### src/rtl/trap_dump_if.sv
// trap_dump_if
//   Groups the DMEM read port and the dump stream port of the trap dump unit.
//   The DMEM word is big-endian, so the buses are numbered [0:31] with bit 0 as the MSB.
//   Signals:
//     mem_req     - DMEM word read strobe (unit -> memory)
//     mem_addr    - DMEM byte address of the word being read
//     mem_rdata   - DMEM word, valid exactly one cycle after mem_req
//     dump_valid  - dump_addr/dump_data hold a word for the consumer
//     dump_ready  - the consumer accepts the current word
//     dump_addr   - byte address of the word presented
//     dump_data   - word presented
//   Modports: master = dump unit side, slave = memory/consumer side.
interface trap_dump_if;
    logic        mem_req;
    logic [0:31] mem_addr;
    logic [0:31] mem_rdata;
    logic        dump_valid;
    logic        dump_ready;
    logic [0:31] dump_addr;
    logic [0:31] dump_data;

    modport master (
        output mem_req, mem_addr, dump_valid, dump_addr, dump_data,
        input  mem_rdata, dump_ready
    );

    modport slave (
        input  mem_req, mem_addr, dump_valid, dump_addr, dump_data,
        output mem_rdata, dump_ready
    );
endinterface

### src/rtl/trap_dump_unit.sv
// trap_dump_unit
//   End-of-program dump engine for the 5-stage pipeline. When the decode-stage
//   instruction is the trap word, the unit freezes the front of the pipeline,
//   waits for the in-flight instructions to retire, then reads a fixed window of
//   DMEM words and streams each one out on a valid/ready port.
//   Ports:
//     clock        - system clock, rising edge
//     reset        - asynchronous active-low reset
//     instruction  - instruction currently in decode
//     instr_valid  - decode holds a real (non-bubble, non-stalled) instruction
//     halt         - freezes PC/IF/ID and hands the DMEM port to this unit
//     done         - dump complete, sticky until reset
//     dif          - DMEM read port and dump stream port (trap_dump_if.master)
//   Every output is a flop; each one is loaded from the next-state decode so it
//   lines up with the state it belongs to without any combinational output path.
module trap_dump_unit #(
    parameter logic [31:0] TRAP_WORD    = 32'h44000300,
    parameter logic [31:0] DUMP_BASE    = 32'd8192,
    parameter int unsigned DUMP_WORDS   = 10,
    parameter int unsigned DRAIN_CYCLES = 3
) (
    input  logic        clock,
    input  logic        reset,
    input  logic [0:31] instruction,
    input  logic        instr_valid,
    output logic        halt,
    output logic        done,
    trap_dump_if.master dif
);

    // The drain state always lasts at least one cycle, so with no drain the
    // read still starts the cycle after halt rises.
    localparam logic [31:0] DRAIN_LAST = 32'((DRAIN_CYCLES == 0) ? 0 : DRAIN_CYCLES - 1);
    // Wraps when DUMP_WORDS is 0; SEND is never reached in that case.
    localparam logic [31:0] LAST_IDX   = 32'(DUMP_WORDS - 1);
    localparam bit          NO_WORDS   = (DUMP_WORDS == 0);

    typedef enum logic [2:0] {
        S_IDLE,
        S_DRAIN,
        S_READ,
        S_WAIT,
        S_SEND,
        S_DONE
    } state_t;

    state_t      state;
    state_t      state_nx;
    logic [31:0] idx;
    logic [31:0] idx_nx;
    logic [31:0] drain_cnt;
    logic [31:0] drain_cnt_nx;
    logic [31:0] rd_addr_nx;
    logic        trigger;
    logic        handshake;

    assign trigger   = instr_valid && (instruction == TRAP_WORD);
    assign handshake = (state == S_SEND) && dif.dump_valid && dif.dump_ready;
    // Address arithmetic wraps modulo 2^32.
    assign rd_addr_nx = DUMP_BASE + (idx_nx << 2);

    always_comb begin
        state_nx     = state;
        idx_nx       = idx;
        drain_cnt_nx = drain_cnt;
        case (state)
            S_IDLE: begin
                if (trigger) begin
                    state_nx     = S_DRAIN;
                    drain_cnt_nx = '0;
                end
            end
            S_DRAIN: begin
                if (drain_cnt == DRAIN_LAST) begin
                    state_nx = NO_WORDS ? S_DONE : S_READ;
                end else begin
                    drain_cnt_nx = drain_cnt + 32'd1;
                end
            end
            S_READ: state_nx = S_WAIT;
            S_WAIT: state_nx = S_SEND;
            S_SEND: begin
                if (handshake) begin
                    if (idx == LAST_IDX) begin
                        state_nx = S_DONE;
                    end else begin
                        idx_nx   = idx + 32'd1;
                        state_nx = S_READ;
                    end
                end
            end
            S_DONE:  state_nx = S_DONE;
            default: state_nx = S_IDLE;
        endcase
    end

    always_ff @(posedge clock or negedge reset) begin
        if (!reset) begin
            state          <= S_IDLE;
            idx            <= '0;
            drain_cnt      <= '0;
            halt           <= 1'b0;
            done           <= 1'b0;
            dif.mem_req    <= 1'b0;
            dif.mem_addr   <= '0;
            dif.dump_valid <= 1'b0;
            dif.dump_addr  <= '0;
            dif.dump_data  <= '0;
        end else begin
            state          <= state_nx;
            idx            <= idx_nx;
            drain_cnt      <= drain_cnt_nx;
            halt           <= (state_nx != S_IDLE);
            done           <= (state_nx == S_DONE);
            dif.mem_req    <= (state_nx == S_READ);
            dif.dump_valid <= (state_nx == S_SEND);
            if (state_nx == S_READ) begin
                dif.mem_addr <= rd_addr_nx;
            end
            // mem_addr still holds the address issued in READ while the word returns.
            if (state == S_WAIT) begin
                dif.dump_data <= dif.mem_rdata;
                dif.dump_addr <= dif.mem_addr;
            end
        end
    end

endmodule

### src/flat_wrapper.sv
// flat-port wrapper written by rule: the top's interface ports become plain ports
module trap_dump_unit_flat 
#(
    parameter logic [31:0] TRAP_WORD    = 32'h44000300,
    parameter logic [31:0] DUMP_BASE    = 32'd8192,
    parameter int unsigned DUMP_WORDS   = 10,
    parameter int unsigned DRAIN_CYCLES = 3
)
  (clock, reset, instruction, instr_valid, halt, done, dif_mem_req, dif_mem_addr, dif_dump_valid, dif_dump_addr, dif_dump_data, dif_mem_rdata, dif_dump_ready);
  trap_dump_if dif_i ();
  input  logic clock;
  input  logic reset;
  input  logic [0:31] instruction;
  input  logic instr_valid;
  output logic halt;
  output logic done;
  output wire logic [$bits(dif_i.mem_req)-1:0] dif_mem_req;
  output wire logic [$bits(dif_i.mem_addr)-1:0] dif_mem_addr;
  output wire logic [$bits(dif_i.dump_valid)-1:0] dif_dump_valid;
  output wire logic [$bits(dif_i.dump_addr)-1:0] dif_dump_addr;
  output wire logic [$bits(dif_i.dump_data)-1:0] dif_dump_data;
  input wire logic [$bits(dif_i.mem_rdata)-1:0] dif_mem_rdata;
  input wire logic [$bits(dif_i.dump_ready)-1:0] dif_dump_ready;
  assign dif_mem_req = dif_i.mem_req;
  assign dif_mem_addr = dif_i.mem_addr;
  assign dif_dump_valid = dif_i.dump_valid;
  assign dif_dump_addr = dif_i.dump_addr;
  assign dif_dump_data = dif_i.dump_data;
  assign dif_i.mem_rdata = dif_mem_rdata;
  assign dif_i.dump_ready = dif_dump_ready;
  trap_dump_unit #(.TRAP_WORD(TRAP_WORD), .DUMP_BASE(DUMP_BASE), .DUMP_WORDS(DUMP_WORDS), .DRAIN_CYCLES(DRAIN_CYCLES)) u_core (.clock(clock), .reset(reset), .instruction(instruction), .instr_valid(instr_valid), .halt(halt), .done(done), .dif(dif_i));
endmodule
### config.mk
export PLATFORM = ihp-sg13g2
export DESIGN_NAME = trap_dump_unit_flat
export DESIGN_NICKNAME = d
export VERILOG_FILES = /design/src/rtl/trap_dump_if.sv /design/src/rtl/trap_dump_unit.sv /design/src/flat_wrapper.sv
export SDC_FILE = /design/constraint.sdc
export NUM_CORES = 1
export LEC_CHECK = 0
export ABC_AREA = 1
export BUFFER_PORTS_ARGS = -buffer_cell sg13g2_buf_2
export CORE_UTILIZATION = 48
export CTS_CLUSTER_SIZE = 7
export DETAILED_ROUTE_END_ITERATION = 16
export PLACE_DENSITY_LB_ADDON = 0.12
export SLEW_MARGIN = 15
export SYNTH_ARGS = -nofsm -noshare
export SYNTH_HDL_FRONTEND = slang
export SYNTH_SLANG_ARGS = --single-unit
### constraint.sdc
create_clock -name clock -period 5.8 [get_ports clock]
set_clock_uncertainty 0.2 [all_clocks]
set_input_delay 0.29 -clock clock [delete_from_list [all_inputs] [get_ports clock]]
set_output_delay 0.29 -clock clock [all_outputs]
set_load 0.01 [all_outputs]
After elaboration in Yosys (flattened, before gate mapping)
Index checks and enable logic that the tools add are counted.
{"block": "word_totals", "register_bits": 167, "input_bits": 68, "out_inout_bits": 100, "wordCells": 47}
{"block": "op_classes", "add_sub_neg": 3, "eq_ne": 13, "mux": 11, "bitwise": 1, "reduce_logical": 8}
{"op": "$mux 30", "count": 3}
{"op": "$add 32x1->32 const B", "count": 2}
{"op": "$mux 32", "count": 2}
{"op": "$pmux 32 s2", "count": 1}
{"op": "$add 14x32->32 const A", "count": 1}
{"op": "$eq 32x2->1 const B", "count": 1}
{"op": "$eq 32x31->1 const B", "count": 1}
{"op": "$eq 32x4->1 const B", "count": 1}
{"op": "$pmux 3 s6", "count": 1}
{"op": "$eq 3x3->1 const B", "count": 4}
{"op": "$mux 3", "count": 4}
{"op": "$eq 3x2->1 const B", "count": 3}
{"op": "$reduce_and 3->1", "count": 2}
{"op": "$eq 3x1->1 const B", "count": 1}
{"op": "$logic_and 1x1->1", "count": 3}
{"op": "$logic_not 3->1", "count": 1}
{"op": "$reduce_bool 3->1", "count": 1}
{"op": "$ne 2x1->1 const B", "count": 1}
{"op": "$ne 2x2->1 const B", "count": 1}
{"op": "$reduce_bool 2->1", "count": 1}
{"op": "$not 1->1", "count": 1}

Depth between registers and ports, before layout
{"block": "depth", "depth_word": 6, "ltp_mapped": 22, "ltp_nobuf": 21}

Worst setup path after synthesis
Ideal clock, no wire load.
{"block": "synth_path", "path_type": "input-to-reg", "start": "input dif_dump_ready", "end": "register u_core.dif.mem_addr[0] (netlist name)", "setup_ns": 0.117, "t_arrival_ns": 2.193, "t_required_ns": 5.483, "setup_slack_ns": 3.290, "path_stages": 17, "path_buffers": 1, "cell_sequence": "nand2_1 nor2_2 nand3_1 buf_4 nor2_2 nand2_2 xnor2_1 nand4_1 nor3_2 nand4_1 nor3_2 nand3_1 nor3_2 nand2_1 nand2_1 nand3_1 nand2_1"}
{"block": "synth_via", "elab_chain_cells": 4, "word_cells_on_any_way": 7, "classes_between": "add/sub: 1; eq/ne: 1; mux: 4; reduce/logical: 1"}
{"element": "start: declaration", "line_no": "flat_wrapper.sv:23", "rtl": "input wire logic [$bits(dif_i.dump_ready)-1:0] dif_dump_ready;"}
{"element": "$logic_and 1x1->1", "line_no": "trap_dump_unit.sv:58", "rtl": "assign handshake = (state == S_SEND) && dif.dump_valid && dif.dump_ready;"}
{"element": "$mux 30", "line_no": "trap_dump_unit.sv:83", "rtl": "if (handshake) begin"}
{"element": "$mux 30", "line_no": "trap_dump_unit.sv:66", "rtl": "case (state)"}
{"element": "net u_core.idx_nx[14]", "line_no": "trap_dump_unit.sv:50", "rtl": "logic [31:0] idx_nx;"}
{"element": "$add 14x32->32", "line_no": "trap_dump_unit.sv:60", "rtl": "assign rd_addr_nx = DUMP_BASE + (idx_nx << 2);"}
The timed path passes the listed nets, and every way through them passes these cells.
A chain may end at the register's enable or synchronous reset.

Final worst setup path
{"block": "layout_path", "start": "register u_core.state[1]", "end": "register u_core.dif.mem_addr[0] (netlist name)"}
{"block": "layout_via", "elab_chain_cells": 6, "word_cells_on_any_way": 16, "classes_between": "add/sub: 1; eq/ne: 6; mux: 6; reduce/logical: 3"}
{"element": "start: declaration", "line_no": "trap_dump_unit.sv:47", "rtl": "state_t state;"}
{"element": "start signal: assignment", "line_no": "trap_dump_unit.sv:110", "rtl": "state <= state_nx;"}
{"element": "$eq 3x3->1 (*)", "line_no": "trap_dump_unit.sv:58, trap_dump_unit.sv:66"}
{"element": "$logic_and 1x1->1 (2 in series)", "line_no": "trap_dump_unit.sv:58"}
{"element": "$mux 30", "line_no": "trap_dump_unit.sv:83"}
{"element": "$mux 30 (*)", "line_no": "trap_dump_unit.sv:66"}
{"element": "net u_core.idx_nx[14]", "line_no": "trap_dump_unit.sv:50"}
{"element": "$add 14x32->32 (*)", "line_no": "trap_dump_unit.sv:60"}
The timed path passes the listed nets; every way through them passes the cells marked *.

==> results by group <==
Placement
  • RD Place Congestion: 0.569
  • Cells after DPL: 944
  • I/O Buffers: 163
  • HPWL after DPL: 21300 µm

Logic synthesis
  • Cell area after technology mapping: 13500 µm²
  • Mean post-synth cell area: 17.8 µm²
  • Syn Inst Count: 755
  • Yosys reg bits: 163
  • Yosys top cell by area: dfrbpq_1
  • Synth Warn #: 1
  • Synth area leaders: dfrbpq_1, mux2_1, nand2_1, o21ai_1, inv_1
  • Top cell type's share of synthesized area: 0.593
  • Count of unique library cells instantiated by Yosys: 31
  • Sequential-to-total area share from yosys stat: 0.593

Routing
  • Drt wl/cell: 27.1 µm
  • DRT Metal2 WL: 16000 µm
  • DR vias/cell: 5.95
  • Metal4 wire length: 665 µm
  • Final antenna-violating net count: 0
  • DR WL Metal3: 11200 µm
  • Drt total wl: 27900 µm
  • DR vias: 6135
  • DR pass1 iterations: 4
  • 1st-iter DRT viols: 292
  • Remaining DRCs: 0
  • Top routing layer in use: Metal4

Floorplanning
  • CORE AREA: 27200 µm²
  • Die Y: 202 µm
  • Starting Density: 0.496
  • Num rows: 43
  • # Taps: 0
  • Die Area: 41000 µm²
  • Die Width: 202 µm
  • Ports: 168

Worst hold path
  • Hold Path Cell Cnt: 3
  • Worst min path class: input port to flop

Cells and area
  • Share of cells above drive strength 1: 0.225
  • Non-filler cells, final: 1031
  • Multi-input gate area: 4730 µm²
  • Synthesis-to-layout area growth: 27.8%
  • Fillers: 1317
  • Ant diodes: 0
  • Register area: 7990 µm²
  • # nets final: 1098
  • Commonest non-fill, non-tap cells in the layout: buf_2, dfrbpq_1, inv_1

Worst setup path
  • Critical Path Source: u_core.state[1]
  • Nature of the critical path endpoint: flop
  • R2r setup slk: 2.70 ns
  • CP Class: flop to flop
  • Critical R2R Launch: u_core.state[1]
  • WP data required: 5.85 ns
  • RR Endpoint: u_core.dif.mem_addr[0]
  • Startpoint Class: flop
  • Critical Path Sink: u_core.dif.mem_addr[0]
  • Maximum fanout along the worst path: 6
  • Worst r2r path cells: 17
  • Worst Path Arrival: 3.15 ns

Global routing
  • First-pass GRT wire length: 43400 µm
  • Antenna violations before repair: 0
  • Global route overflow: 0
  • Global-route usage over all layers: 0.0901
  • Pin count of the biggest net entering global routing: 17
  • Vias in the first global route: 6328

Power
  • Sw Ratio: 0.145
  • Leakage: 752 nW
  • Power share of the combinational group: 0.025
  • Clock share of power: 0.430
  • PwrDens: 160 nW/µm²
  • Switching power: 399 µW
  • Int Pwr: 2.35 mW
  • VDD IR max: 2.84 mV
  • Flop pwr share: 0.545

STA
  • Endpoints failing hold: 0
  • Slew Viols, Final: 0
  • Setup TNS: 0 ns
  • Max transition margin: 0.856
  • Period minus WS final: 3.10 ns
  • Tcrit/Tclk final: 0.535
  • Final Setup Violations: 0
  • Unrepaired setup endpoints after global routing: false
  • F_max: 0.323 GHz
  • Max-fanout violation count: 1
  • Worst slew pin tran: 0.362 ns

CTS
  • Clock sink total: 163
  • Max H-tree Level: 5
  • # Post-CTS Setup Buffers: 0
  • CTS tree: built
  • Clock root cell: buf_8
  • Maximum root-to-sink buffer count: 3
  • Clk slew on worst S/H paths: 0.03 ns
  • TritonCTS Buffers: 49
  • Worst-Skew Late Latency: 0.37 ns

Run
  • Max Cap Viol: 0

Run status
  • Status: finished with violations
  • Failing checks: max-fanout violations
[layer usage]
metal   vias up  global-route usage
Metal5        -                   0
Metal4        0             0.00119
Metal3      105               0.130
Metal2     2835               0.243
Metal1     3195                   -
[cells by family after synthesis]
logic type | Yosys count | share of synthesized area
and+or+nand+nor | 316 | 0.209
DFF | 163 | 0.593
buffers and inverters | 123 | 0.0550
AOI/OAI and AO/OA | 84 | 0.0579
muxes | 41 | 0.0553
xor gates and xnor gates | 27 | 0.0291
other | 1 | 0.000539
[synth_stat cells (all sizes together)]
cell type / n
dfrbpq: 163
nand4: 20
mux2: 41
and3: 7
nand3: 20
nor4: 30
nor2b: 12
a221oi: 2
nand2b: 12
or4: 2
xnor2: 24
xor2: 3
a21oi: 25
nand2: 94
o21ai: 56
nor2: 73
tielo: 1
inv: 94
a22oi: 1
nand3b: 11
nor3: 32
and2: 3
buf: 29
[power by group through the flow]
stage / logic, mW / clock network (mW) / registers, mW
2_1_floorplan: 0.00764 / 0 / 1.51
3_3_place_gp: 0.0521 / 0 / 1.51
3_5_place_dp: 0.0535 / 0 / 1.51
4_1_cts: 0.0682 / 1.19 / 1.50
5_1_grt: 0.0737 / 1.24 / 1.50
6_report: 0.0685 / 1.18 / 1.50
[what timing repair did]
action | in CTS | in global routing
hold buffers | 35 | 0
endpoints found under the hold margin | 38 | 0
gates resized for setup | 0 | 0
[flip-flops by register name, indices dropped and copies added, names as in the netlist]
name and flops:
u_core.done 1, u_core.dif.dump_addr 30, u_core.dif.dump_valid 1, u_core.idx 32
u_core.dif.mem_addr 30, u_core.dif.mem_req 1, u_core.drain_cnt 32, u_core.state 3
u_core.dif.dump_data 32, u_core.halt 1
[final cells by class]
cell class / instances / share of cell area
flip-flops and latches: 163 / 0.464
multi-input cells: 468 / 0.275
clock buffers: 49 / 0.0874
clock inverters: 3 / 0.000949
inverters: 94 / 0.0301
tie cells: 4 / 0.00169
repair buffers: 250 / 0.141
[stage by stage]
step           hold slack (ns)  cell area [µm²]  worst slack (ns)  power (mW)   util
2_1_floorplan           0.0583            13500              3.29        1.52      -
3_3_place_gp            0.0744            15100              2.77        1.56  0.557
3_5_place_dp            0.0762            15100              2.62        1.56  0.557
4_1_cts                 0.0172            17200              2.70        2.76  0.634
5_1_grt                 0.0396            17200              2.39        2.82  0.634
6_report                0.0319            17200              2.70        2.75  0.634
[worst min path at each step]
stage / startpoint / endpoint / slack [ns]
after floorplan: u_core.idx[31] / u_core.idx[31] / 0.06
after global placement: u_core.idx[31] / u_core.idx[31] / 0.07
after detailed placement: u_core.idx[31] / u_core.idx[31] / 0.08
after CTS: instruction[0] / u_core.drain_cnt[14] / 0.02
after global routing: instruction[0] / u_core.drain_cnt[14] / 0.04
final: instruction[0] / u_core.drain_cnt[14] / 0.03
[critical path, stage by stage (launching register included)]
cell,delay [ns]
dfrbpq_1,0.20
nor2_2,0.11
nand2_2,0.07
nor2_2,0.10
nand3_1,0.34
nor2_2,0.16
nand2_2,0.12
xnor2_1,0.18
nand4_1,0.28
nor3_2,0.16
nand4_1,0.28
nor3_2,0.18
nand3_1,0.22
nor3_2,0.17
nand2_1,0.08
nand2_1,0.04
nand3_1,0.07
nand2_1,0.04
Power figures use the tool's default switching activity.
